<file path="config.mk">
export PLATFORM = asap7
export DESIGN_NAME = serial_sub_ctrl
export DESIGN_NICKNAME = d
export VERILOG_FILES = /design/src/rtl/serial_sub_ctrl.sv
export SDC_FILE = /design/constraint.sdc
export NUM_CORES = 1
export LEC_CHECK = 0
export ABC_AREA = 1
export BUFFER_PORTS_ARGS = -buffer_cell BUFx2_ASAP7_75t_R
export CORE_UTILIZATION = 45
export CORNER = BC
export DETAILED_ROUTE_END_ITERATION = 8
export PLACE_DENSITY = 0.7
export SKIP_LAST_GASP = 1
export SLEW_MARGIN = 20
export SYNTH_ARGS = -nofsm -noshare
export SYNTH_HDL_FRONTEND = slang
export SYNTH_SLANG_ARGS = --single-unit
</file>
<file path="constraint.sdc">
# times in ps, capacitances in fF
create_clock -name clk -period 280 [get_ports clk]
set_input_delay 42 -clock clk [delete_from_list [all_inputs] [get_ports clk]]
set_output_delay 42 -clock clk [all_outputs]
set_load 3 [all_outputs]
</file>
<file path="src/rtl/serial_sub_ctrl.sv">
// -----------------------------------------------------------------------------
// serial_sub_ctrl
//
// Bit-serial subtractor controller. It latches two WIDTH-bit operands on an
// accepted start, steps a 1-bit borrow-chained subtract cell across them LSB
// first (one bit per clock), then presents the difference and the final borrow
// and pulses done for one cycle.
//
// The 1-bit cell is two half subtractors plus an OR:
//   hs1 : d1 = a ^ b,   b1 = ~a & b
//   hs2 : d  = d1 ^ br, b2 = ~d1 & br
//   bout = b1 | b2
//
// Ports:
//   clk    : system clock, all state changes on the rising edge
//   rst    : synchronous active-high reset, priority over all other inputs
//   start  : operation request, only looked at while idle
//   a, b   : minuend / subtrahend, captured when start is accepted
//   busy   : high while bits are being processed
//   done   : one-cycle pulse, sub/borrow valid
//   sub    : (a - b) mod 2^WIDTH, held until the next op completes or reset
//   borrow : 1 iff a < b (unsigned), held like sub
//
// Timing for an op accepted at edge E0: busy is high for the WIDTH cycles
// after E0, done is high in the cycle after edge E_WIDTH, and the next start
// can be accepted at E0+WIDTH+2.
// -----------------------------------------------------------------------------
module serial_sub_ctrl #(
  parameter int WIDTH = 8
) (
  input  logic             clk,
  input  logic             rst,
  input  logic             start,
  input  logic [WIDTH-1:0] a,
  input  logic [WIDTH-1:0] b,
  output logic             busy,
  output logic             done,
  output logic [WIDTH-1:0] sub,
  output logic             borrow
);

  // One extra counter bit so the index never wraps, even at WIDTH=32.
  localparam int CW = $clog2(WIDTH) + 1;

  typedef enum logic [1:0] {
    S_IDLE = 2'd0,
    S_RUN  = 2'd1,
    S_DONE = 2'd2
  } state_t;

  state_t           state_reg, state_next;
  logic [WIDTH-1:0] a_reg, a_next;
  logic [WIDTH-1:0] b_reg, b_next;
  logic [WIDTH-1:0] sr_reg, sr_next;
  logic [WIDTH-1:0] sub_reg, sub_next;
  logic [CW-1:0]    cnt_reg, cnt_next;
  logic             br_reg, br_next;
  logic             borrow_reg, borrow_next;

  // ---------------------------------------------------------------------------
  // 1-bit subtract cell. The operand registers shift right while running, so
  // the bit under process is always bit 0.
  // ---------------------------------------------------------------------------
  logic cell_a, cell_b;
  logic hs1_d, hs1_b;
  logic hs2_d, hs2_b;
  logic cell_d, cell_bout;

  assign cell_a    = a_reg[0];
  assign cell_b    = b_reg[0];
  assign hs1_d     = cell_a ^ cell_b;
  assign hs1_b     = ~cell_a & cell_b;
  assign hs2_d     = hs1_d ^ br_reg;
  assign hs2_b     = ~hs1_d & br_reg;
  assign cell_d    = hs2_d;
  assign cell_bout = hs1_b | hs2_b;

  // ---------------------------------------------------------------------------
  // Result shift register: each new difference bit enters at the MSB and the
  // rest move down. After WIDTH shifts the first (LSB) bit has reached bit 0,
  // so the register holds the difference in natural order. Built per bit so
  // WIDTH=1 needs no special-case slicing.
  // ---------------------------------------------------------------------------
  logic [WIDTH-1:0] sr_shift;

  genvar gi;
  generate
    for (gi = 0; gi < WIDTH; gi++) begin : g_shift
      if (gi == WIDTH - 1) begin : g_top
        assign sr_shift[gi] = cell_d;
      end else begin : g_mid
        assign sr_shift[gi] = sr_reg[gi+1];
      end
    end
  endgenerate

  logic last_bit;
  assign last_bit = (cnt_reg == CW'(WIDTH - 1));

  // ---------------------------------------------------------------------------
  // Next-state and datapath update
  // ---------------------------------------------------------------------------
  always_comb begin
    state_next  = state_reg;
    a_next      = a_reg;
    b_next      = b_reg;
    sr_next     = sr_reg;
    cnt_next    = cnt_reg;
    br_next     = br_reg;
    sub_next    = sub_reg;
    borrow_next = borrow_reg;

    case (state_reg)
      S_IDLE: begin
        if (start) begin
          a_next     = a;
          b_next     = b;
          sr_next    = '0;
          cnt_next   = '0;
          br_next    = 1'b0;
          state_next = S_RUN;
        end
      end

      S_RUN: begin
        // start and the a/b inputs are deliberately not looked at here.
        a_next   = a_reg >> 1;
        b_next   = b_reg >> 1;
        br_next  = cell_bout;
        sr_next  = sr_shift;
        cnt_next = cnt_reg + CW'(1);
        if (last_bit) begin
          // Publish the result on the same edge that computes the last bit;
          // sub/borrow stay untouched for the rest of the op.
          sub_next    = sr_shift;
          borrow_next = cell_bout;
          state_next  = S_DONE;
        end
      end

      S_DONE: begin
        state_next = S_IDLE;
      end

      default: begin
        state_next = S_IDLE;
      end
    endcase
  end

  // ---------------------------------------------------------------------------
  // State register. Reset also clears the held result, so an aborted op
  // leaves sub/borrow at zero rather than at the previous answer.
  // ---------------------------------------------------------------------------
  always_ff @(posedge clk) begin
    if (rst) begin
      state_reg  <= S_IDLE;
      a_reg      <= '0;
      b_reg      <= '0;
      sr_reg     <= '0;
      cnt_reg    <= '0;
      br_reg     <= 1'b0;
      sub_reg    <= '0;
      borrow_reg <= 1'b0;
    end else begin
      state_reg  <= state_next;
      a_reg      <= a_next;
      b_reg      <= b_next;
      sr_reg     <= sr_next;
      cnt_reg    <= cnt_next;
      br_reg     <= br_next;
      sub_reg    <= sub_next;
      borrow_reg <= borrow_next;
    end
  end

  // Outputs come only from registers or state decode.
  assign busy   = (state_reg == S_RUN);
  assign done   = (state_reg == S_DONE);
  assign sub    = sub_reg;
  assign borrow = borrow_reg;

endmodule

</file>
# Word level (Yosys, flattened, before mapping)
# Index checks and enable logic that the tools add are counted.
[op_classes]
addsub = 1
n_eq_ne = 5
muxes = 13
bitwise_logic = 7
n_reduce_logical = 5
[op_table]
columns = ["cell", "n"]
rows = [
  ["$pmux 8 s2", 3],
  ["$mux 8", 3],
  ["$pmux 4 s2", 1],
  ["$reduce_and 2->1", 3],
  ["$add 4x1->4 const B", 1],
  ["$eq 4x3->1 const B", 1],
  ["$mux 2", 2],
  ["$mux 4", 1],
  ["$pmux 2 s2", 1],
  ["$and 1x1->1", 2],
  ["$eq 2x1->1 const B", 1],
  ["$eq 2x2->1 const B", 1],
  ["$logic_not 2->1", 1],
  ["$ne 2x1->1 const B", 1],
  ["$ne 2x2->1 const B", 1],
  ["$not 1->1", 2],
  ["$pmux 1 s2", 1],
  ["$reduce_bool 2->1", 1],
  ["$xor 1x1->1", 2],
  ["$mux 1", 1],
  ["$or 1x1->1", 1],
]
[word_totals]
ff_bits = 40
input_bits = 19
output_inout_bits = 11
word_cells = 39

# Logic depth before layout (Yosys ltp)
# Gate-level depths: netlist of run 1.
[logic_depth]
depth_word = 5
depth_mapped = 7
ltp_nobuf = 5

# Worst setup path before layout of run 1
# Ideal clock, no wire load.
[synth_timing]
path_kind = "register to output"
startpoint = "register state_reg[1]"
endpoint = "output busy"
arrival_time_ps = 117.1
required_time_ps = 238.0
slack_ps = 120.9
stages_incl_launch_ff = 4
path_buffers = 1
path_cell_list = "DFFHQNx1 INVx3 NOR2x1 BUFx6f"
[synth_between]
elab_chain_len = 1
[synth_lines]
columns = ["item", "line_no", "source"]
rows = [
  ["from (decl)", "51", "state_t state_reg, state_next;"],
  ["from (signal assigned)", "166", "state_reg <= state_next;"],
  ["$eq 2x1->1", "178", "assign busy = (state_reg == S_RUN);"],
  ["to (decl)", "36", "output logic busy,"],
]
# Every way passes these cells.

# Worst setup path after layout of run 1
# Same ends and word-level chain as after synthesis.

==> metrics, run 1 <==
Vert. Die Dim 10.3 um; Area Growth Syn to Fin 9.77%; Clock transition at path regs 24 ps; Hold-fix buffers, CTS 0; die width 10.3 um; crit path capture type primary output; DRT Pass-1 Iters 2; Core Box Area roughly 67 um2; reg-to-reg startpoint state_reg[1]; fmax 4410 MHz; DR vias 1893; final WL 445 um; HP Class in2reg; number of remaining DRC errors 0; setup TNS 0 ps; static leakage ~19 nW; initial core utilization 0.466; RSZ-0062 raised after global routing no; final setup fails 0; share of layout cells above drive strength 1 0.245; M4 Use GR 0.0191; Cell Pwr Density 12200 nW/um2; TritonCTS clock tree built; Fillers 376; CP Data Required Time 238 ps; maxcap violations 0; initial DRC count 54; Rows 30; Detail Placement HPWL 329 um; post-synthesis register bit count 39; port bufs 29; post-CTS sizing 0; Rel. slew slack 0.661; placed cells 313; post-route ant nets 0; total grt overflow 0; vias per cell 5.90; Final Util 0.512; Worst Path Arrival 185 ps; GRT Overall Usage 0.0540; Post-CTS Setup Bufs 0; TritonCTS Buffers 5; syn_area_per_cell 0.133 um2; fin nets 280; status finished clean; final period utilization 0.811; worst slew pin tran roughly 110 ps; Clk Latency, worst-skew pair 38 ps; cell area after synthesis 31.2 um2; WHS ~25 ps; Non-Filler Instances 321; multi-input combinational cell area 16.2 um2; Setup crit start state_reg[1]; endpoints failing hold 0; Setup crit start kind register; syn nets ~250; hold path startpoint a[7]; vias in the first global route ~1.8k; clock sink total 39; minimum clock period 227 ps; Die Area 107 um2; register area 11.4 um2; Clock Skew 3.26 ps; Seq/Total Area, Yosys 0.365; max-slew violations 0; GR peak layer M2; Syn Inst Count 234; maximum vdd ir drop 3.03 mV; # IOs 30; # diodes 0; RD Place Congestion 0.517; Ys Warns 1; CP max FO 18; largest net degree at the start of global routing 24; first-pass GRT wire length 760 um; Netlist cell types 22; CTS Buffer Depth 2; number of H-tree levels 2; M2 usage 0.122; critical path class reg2out; WL per Instance about 1.4 um; clock root buffer BUFx2; GRT M3 Usage 0.0981
-- area by class of cell --
class | instances | area share
Tap cell | 60 | 0.0511
Multi-Input combinational cell | 147 | 0.474
Inverter | 31 | 0.0413
Timing Repair Buffer | 36 | 0.0813
Clock buffer | 8 | 0.0196
Sequential cell | 39 | 0.332
-- cell families after synthesis --
kind of cell | synth area share
AND/OR/NAND/NOR | 0.278
AO/OA/AOI/OAI | 0.236
flip-flops | 0.365
buffers and inverters | 0.115
adder cells (fa/ha/maj) | 0.00655
-- synthesized netlist by cell type --
cell / number / area share
AND3x1: 2 / 0.0056
AO21x1: 17 / 0.048
AOI211x1: 1 / 0.0056
AOI21x1: 14 / 0.052
AOI22x1: 8 / 0.037
BUFx12f: 2 / 0.017
BUFx2: 6 / 0.014
BUFx3: 1 / 0.0028
BUFx4f: 2 / 0.0075
BUFx6f: 6 / 0.028
DFFHQNx1: 39 / 0.36
FAx1: 1 / 0.0065
INVx1: 29 / 0.041
INVx3: 2 / 0.0047
NAND2x1: 9 / 0.025
NAND2x2: 1 / 0.0047
NAND3x1: 9 / 0.046
NOR2x1: 42 / 0.12
NOR3x1: 14 / 0.072
OA21x2: 17 / 0.056
OAI21x1: 10 / 0.037
OR4x1: 2 / 0.0065
-- per-stage QoR --
stage | worst slack (ps) | power [mW] | instance area (um2)
3_3_place_gp | 74.1 | 0.311 | 33.6
6_report | 53.1 | 0.417 | 34.2
2_1_floorplan | 121 | 0.308 | 31.2
3_5_place_dp | 71.4 | 0.311 | 33.6
4_1_cts | 51.2 | 0.419 | 34.2
5_1_grt | 43.6 | 0.428 | 34.2
-- path summary, 6_finish.rpt --
check | to | slack, ps | depth (start not counted)
hold / removal | a_reg[7] | 25 | 4
setup reg to reg | b_reg[5] | 73 | 5
setup / recovery | busy | 53 | 3
hold reg to reg | borrow | 44 | 3
-- critical path: stages, from the launching register on --
cell and delay, ps:
DFFHQNx1 57, INVx3 26, NOR2x1 34, BUFx2 28
-- where the power goes --
group          total, mW  internal, mW  switching (mW)
combinational     0.0766        0.0315          0.0451
sequential         0.226         0.219         0.00641
clock              0.114        0.0458          0.0683
-- placed cells by master (no fill, tap or decap), types with 2 or more instances in the layout --
cell,count
AO21x1,17
NAND2x1,9
INVx3,2
BUFx2,35
AOI21x1,14
OA21x2,17
AOI22x1,8
DFFHQNx1,39
AND3x1,2
OR4x1,2
BUFx3,6
NOR2x1,42
OAI21x1,10
INVx1,29
NOR3x1,14
NAND3x1,9
BUFx4f,2
-- routing by layer --
| layer | wire length (um) | up-vias |
|---|---|---|
| M7 | 0 | - |
| M6 | 0 | 0 |
| M5 | 21 | 0 |
| M4 | 30 | 20 |
| M3 | 202 | 80 |
| M2 | 190 | 985 |
| M1 | - | 808 |
Note: power is estimated with default switching activity, not from simulation.
==> run 2, diff against run 1 <==
Settings changed: ABC_AREA 1 to 0, PLACE_DENSITY 0.7 to 0.73.
Clock period 280 ps to 200 ps, I/O delays scaled along.
==> metrics, run 2 <==
Clock transition at path regs 27 ps; Syn Inst Count 190; endpoints failing hold 0; Cell Int Power ~0.43 mW; fin nets 239; fmax between 5000 and 6000 MHz; CP peak stage delay approximately 42 ps; final period utilization 0.950; vias per cell 6.15; number of H-tree levels 2; clock sink total 39; status finished clean; # diodes 0; CTS Buffer Depth 2; RSZ-0062 raised after global routing no; crit-path cells INVx1 -> NAND2x2 -> INVx1 -> BUFx2; Area Growth Syn to Fin 15.1%; placed cells about 270; Rel. slew slack 0.665; Top delay family on crit path buffers and inverters; sequential power share 0.549; Seq/Total Area, Yosys 0.432; static leakage 17.2 nW; Clk pwr share 0.316; most common cell in the synthesized netlist DFFHQNx1; maxcap violations 0; vias in the first global route 1603; die width 9.65 um; commonest non-fill, non-tap cell in the layout DFFHQNx1; Comb pwr share 0.135; Clk Latency, worst-skew pair between 30 and 40 ps; post-synthesis register bit count 39; Psw 0.151 mW; syn_area_per_cell 0.139 um2; critical path class reg2out; Top cell by count, worst path INVx1; minimum clock period 190 ps; Detail Placement HPWL around 290 um; Rows 28; Netlist cell types 23; Vert. Die Dim 9.65 um; total grt overflow 0; Ys Warns 1; final WL approximately 400 um; post-route ant nets 0; most frequent cells in the layout DFFHQNx1 (39), BUFx2 (34), INVx1 (27); initial DRC count 30; Setup crit start kind register; post-route cell area approximately 30 um2; # IOs 30; cell area after synthesis between 20 and 30 um2; Yosys top cell by area DFFHQNx1; dpl cell area 29.5 um2; CP max FO 7; first-pass GRT wire length 673 um; HP Class in2reg; max-slew violations 0; WL per Instance about 1.4 um; GRT Overall Usage 0.0567; Critical Path Slowest Stage Cell DFFHQNx1; Net Sw Frac 0.261; share of layout cells above drive strength 1 0.400; TritonCTS clock tree built; worst slew pin tran 107 ps; syn nets 210; Post-synth top flop DFFHQNx1; Post-CTS Setup Bufs 0; Core Box Area 57.6 um2; crit path capture type primary output; Worst Path Arrival 160 ps; top cell type's share of synthesized area 0.432; port bufs 29; final setup fails 0; top cells by count, synth DFFHQNx1 (39), INVx1 (27), NAND2x1 (24); largest net degree at the start of global routing 25; RD Place Congestion just under 0.5; Synth area leaders DFFHQNx1 (43%), AOI221x1 (11%), NAND2x1 (8.0%); clock root buffer BUFx2; CP Data Required Time 170 ps; DR vias 1698; Clock Skew 3.64 ps; TritonCTS Buffers 5; Synth async-reset ratio 0; setup TNS 0 ps; WP buf/inv 3; Cell Pwr Density 19000 nW/um2; Die Area between 90 and 100 um2; number of remaining DRC errors 0; initial core utilization 0.458; maximum vdd ir drop slightly above 4 mV; Non-Filler Instances 276; DRT Pass-1 Iters 4
==> run 2: cell types whose count changed after synthesis, sizes merged, moves of 9 or more <==
cell | previous run | this run
AOI221 | 0 | 14
AO32 | 0 | 9
AOI21 | 14 | 0
NAND3 | 9 | 0
AO21 | 17 | 1
NAND2 | 10 | 24
NOR2 | 42 | 8
NOR3 | 14 | 0
OA211 | 0 | 11
AND2 | 0 | 9
==> run 2: final timing paths <==
kind | startpoint | to | slack, ps | cells after the start
setup reg to reg | cnt_reg[0] | sub[1] | 21 | 5
hold / removal | a[2] | a_reg[2] | 8 | 3
setup / recovery | state_reg[0] | busy | 10 | 4
hold reg to reg | b_reg[2] | b_reg[2] | 43 | 1
==> run 2: cells by family after synthesis <==
kind of cell	after synthesis	share of synthesized area
compound gates	57	0.288
simple gates	51	0.175
buf+inv	42	0.0974
flops	39	0.432
fa+ha+maj	1	0.00775
==> run 2: routing by layer <==
metal	vias to the layer above	GRT usage	wire length, um
M1	711	-	-
M2	891	0.136	173
M3	75	0.0999	182
M4	21	0.0231	30
M5	0	0.0203	12
M6	0	0	0
M7	-	0	0
==> run 2: power by group through the flow <==
stage          logic (mW)  registers (mW)  clock network (mW)
2_1_floorplan      0.0623           0.328                   0
3_3_place_gp       0.0774           0.328                   0
3_5_place_dp       0.0777           0.328                   0
4_1_cts            0.0782           0.317               0.184
5_1_grt            0.0818           0.318               0.191
6_report           0.0777           0.317               0.182
==> run 2: layout make-up <==
type	instances	area (um2)
Multi-Input combinational cell	109	12.5
Timing Repair Buffer	37	2.87
Inverter	27	1.18
Tap cell	56	1.63
Sequential cell	39	11.4
Clock inverter	1	0.0729
Clock buffer	7	0.714
Fill cell	315	27.3
==> run 2: timing repair <==
action	CTS	global route
gates resized for setup	1	0
hold buffers	0	0
endpoints found under the hold margin	0	0
setup endpoints to repair	1	0
==> run 2: tightest hold or removal path, cell delays in order <==
cell and delay, ps:
BUFx2 11, NAND2x1 8, AOI221x1 11
==> run 2: through the flow <==
stage	util	hold slack (ps)	power, mW	setup WS [ps]
final	0.527	7.85	0.577	9.97
after global routing	0.527	6.23	0.591	1.11
after CTS	0.527	7.43	0.579	8.21
after detailed placement	0.512	41.7	0.406	23.5
after global placement	0.512	41.8	0.406	25.4
after floorplan	-	38.3	0.390	24.8
==> run 3, diff against run 2 <==
Settings changed: CORE_UTILIZATION 45 to 51, PLACE_DENSITY 0.73 to 0.81.
==> metrics, run 3 (same netlist as run 2, synthesis figures left out) <==
Rel. slew slack 0.700; vias per cell 6.20; total grt overflow 0; TritonCTS Buffers 5; Worst Path Arrival 159 ps; HP Class in2reg; Final Util 0.604; # IOs 30; CP max FO 10; most frequent cells in the layout DFFHQNx1 (39), BUFx2 (34), INVx1 (26); fin nets 240; CP Data Required Time 170 ps; hold path endpoint a_reg[3]; WP buf/inv 4; RR Endpoint sub[1]; final period utilization 0.946; number of remaining DRC errors 0; number of H-tree levels 2; initial core utilization 0.527; Core Box Area 50.0 um2; Clock Skew 3.46 ps; Area Growth Syn to Fin 14.8%; Setup crit start state_reg[0]; DR vias 1693; first-pass GRT wire length just under 700 um; Die Area 84.4 um2; DRT Pass-1 Iters 4; WL per Instance between 1 and 1.5 um; Detail Placement HPWL between 200 and 300 um; Cell Pwr Density 19100 nW/um2; clock root buffer BUFx2; CTS Buffer Depth 2; placed cells 265; Clk Latency, worst-skew pair a little under 40 ps; CP peak stage delay about 45 ps; final setup fails 0; flop2flop setup slack roughly 22 ps; Hold-fix buffers, CTS 0; reg-to-reg startpoint cnt_reg[0]; final WL 402 um; static leakage roughly 17 nW; crit path capture type primary output; die width 9.19 um; # diodes 0; Critical Path Slowest Stage Cell DFFHQNx1; Hold Path Depth 3; RD Place Congestion 0.507; top routing layer in use M5; critical path class reg2out; GRT Overall Usage 0.0628; post-CTS sizing 0; maxcap violations 0; Top delay family on crit path buffers and inverters; minimum clock period 189 ps; Setup crit start kind register; Post-CTS Setup Bufs 0; Pwr Total 0.577 mW; hold path startpoint a[3]; Clock transition at path regs 27 ps; maximum vdd ir drop roughly 4.8 mV; endpoints failing hold 0; clock sink total 39; setup TNS 0 ps; initial DRC count 44; crit-path cells INVx2 -> BUFx3 -> NAND2x2 -> INVx1 -> BUFx2; TritonCTS clock tree built; M2 WL around 170 um; Reg2Reg Depth 5; Non-Filler Instances 273; vias in the first global route 1656; worst slew pin tran between 90 and 100 ps; Vert. Die Dim slightly above 9 um; RSZ-0062 raised after global routing no; port bufs 29; M3 WL 180 um; fmax 5280 MHz; largest net degree at the start of global routing 20; commonest non-fill, non-tap cell in the layout DFFHQNx1; status finished clean; max-slew violations 0; share of layout cells above drive strength 1 0.407; Rows 26; Routed M4 length about 31 um; Fillers 247; post-route ant nets 0
-- run 3: report_power, final --
group | switching, mW | internal, mW | leakage [nW]
registers | 0.00953 | 0.307 | 6.35
logic | 0.0419 | 0.0368 | 10.2
clock network | 0.0992 | 0.0824 | 0.582
total | 0.151 | 0.427 | 17.2
-- run 3: worst reg2reg max path, stage by stage (launching register included) --
cell,delay (ps)
DFFHQNx1,51
OR3x1,28
OR4x1,28
BUFx3,28
NAND2x1,15
OA211x2,20
-- run 3: cell type report --
class                   instances  area, um2  area share
clock inverters                 1     0.0729     0.00241
well taps                      52       1.52      0.0501
clock buffers                   7      0.714      0.0236
repair buffers                 38       2.90      0.0959
inverters                      27       1.20      0.0395
multi-input cells             109       12.5       0.412
flip-flops and latches         39       11.4       0.376
-- run 3: how the worst max path moves through the flow --
stage / to / slack [ps] / cells past startpoint
floorplan: sub[7] / 25 / 6
global placement: sub[0] / 26 / 5
detailed placement: sub[1] / 23 / 5
CTS: busy / 3 / 5
global route: busy / 3 / 5
finish: busy / 11 / 5
-- run 3: stage by stage --
stage / area [um2] / hold slack [ps] / worst slack [ps]
2_1_floorplan: 26.3 / 38.3 / 24.8
3_3_place_gp: 29.4 / 41.8 / 25.9
3_5_place_dp: 29.4 / 41.7 / 22.9
4_1_cts: 30.2 / 7.38 / 2.81
5_1_grt: 30.2 / 7.00 / 2.68
6_report: 30.2 / 8.11 / 10.8
-- run 3: layer usage --
layer / GRT usage / vias to the layer above
M2: 0.148 / 869
M1: - / 713
M6: 0 / 0
M3: 0.107 / 90
M4: 0.0268 / 21
M7: 0 / -
M5: 0.0285 / 0
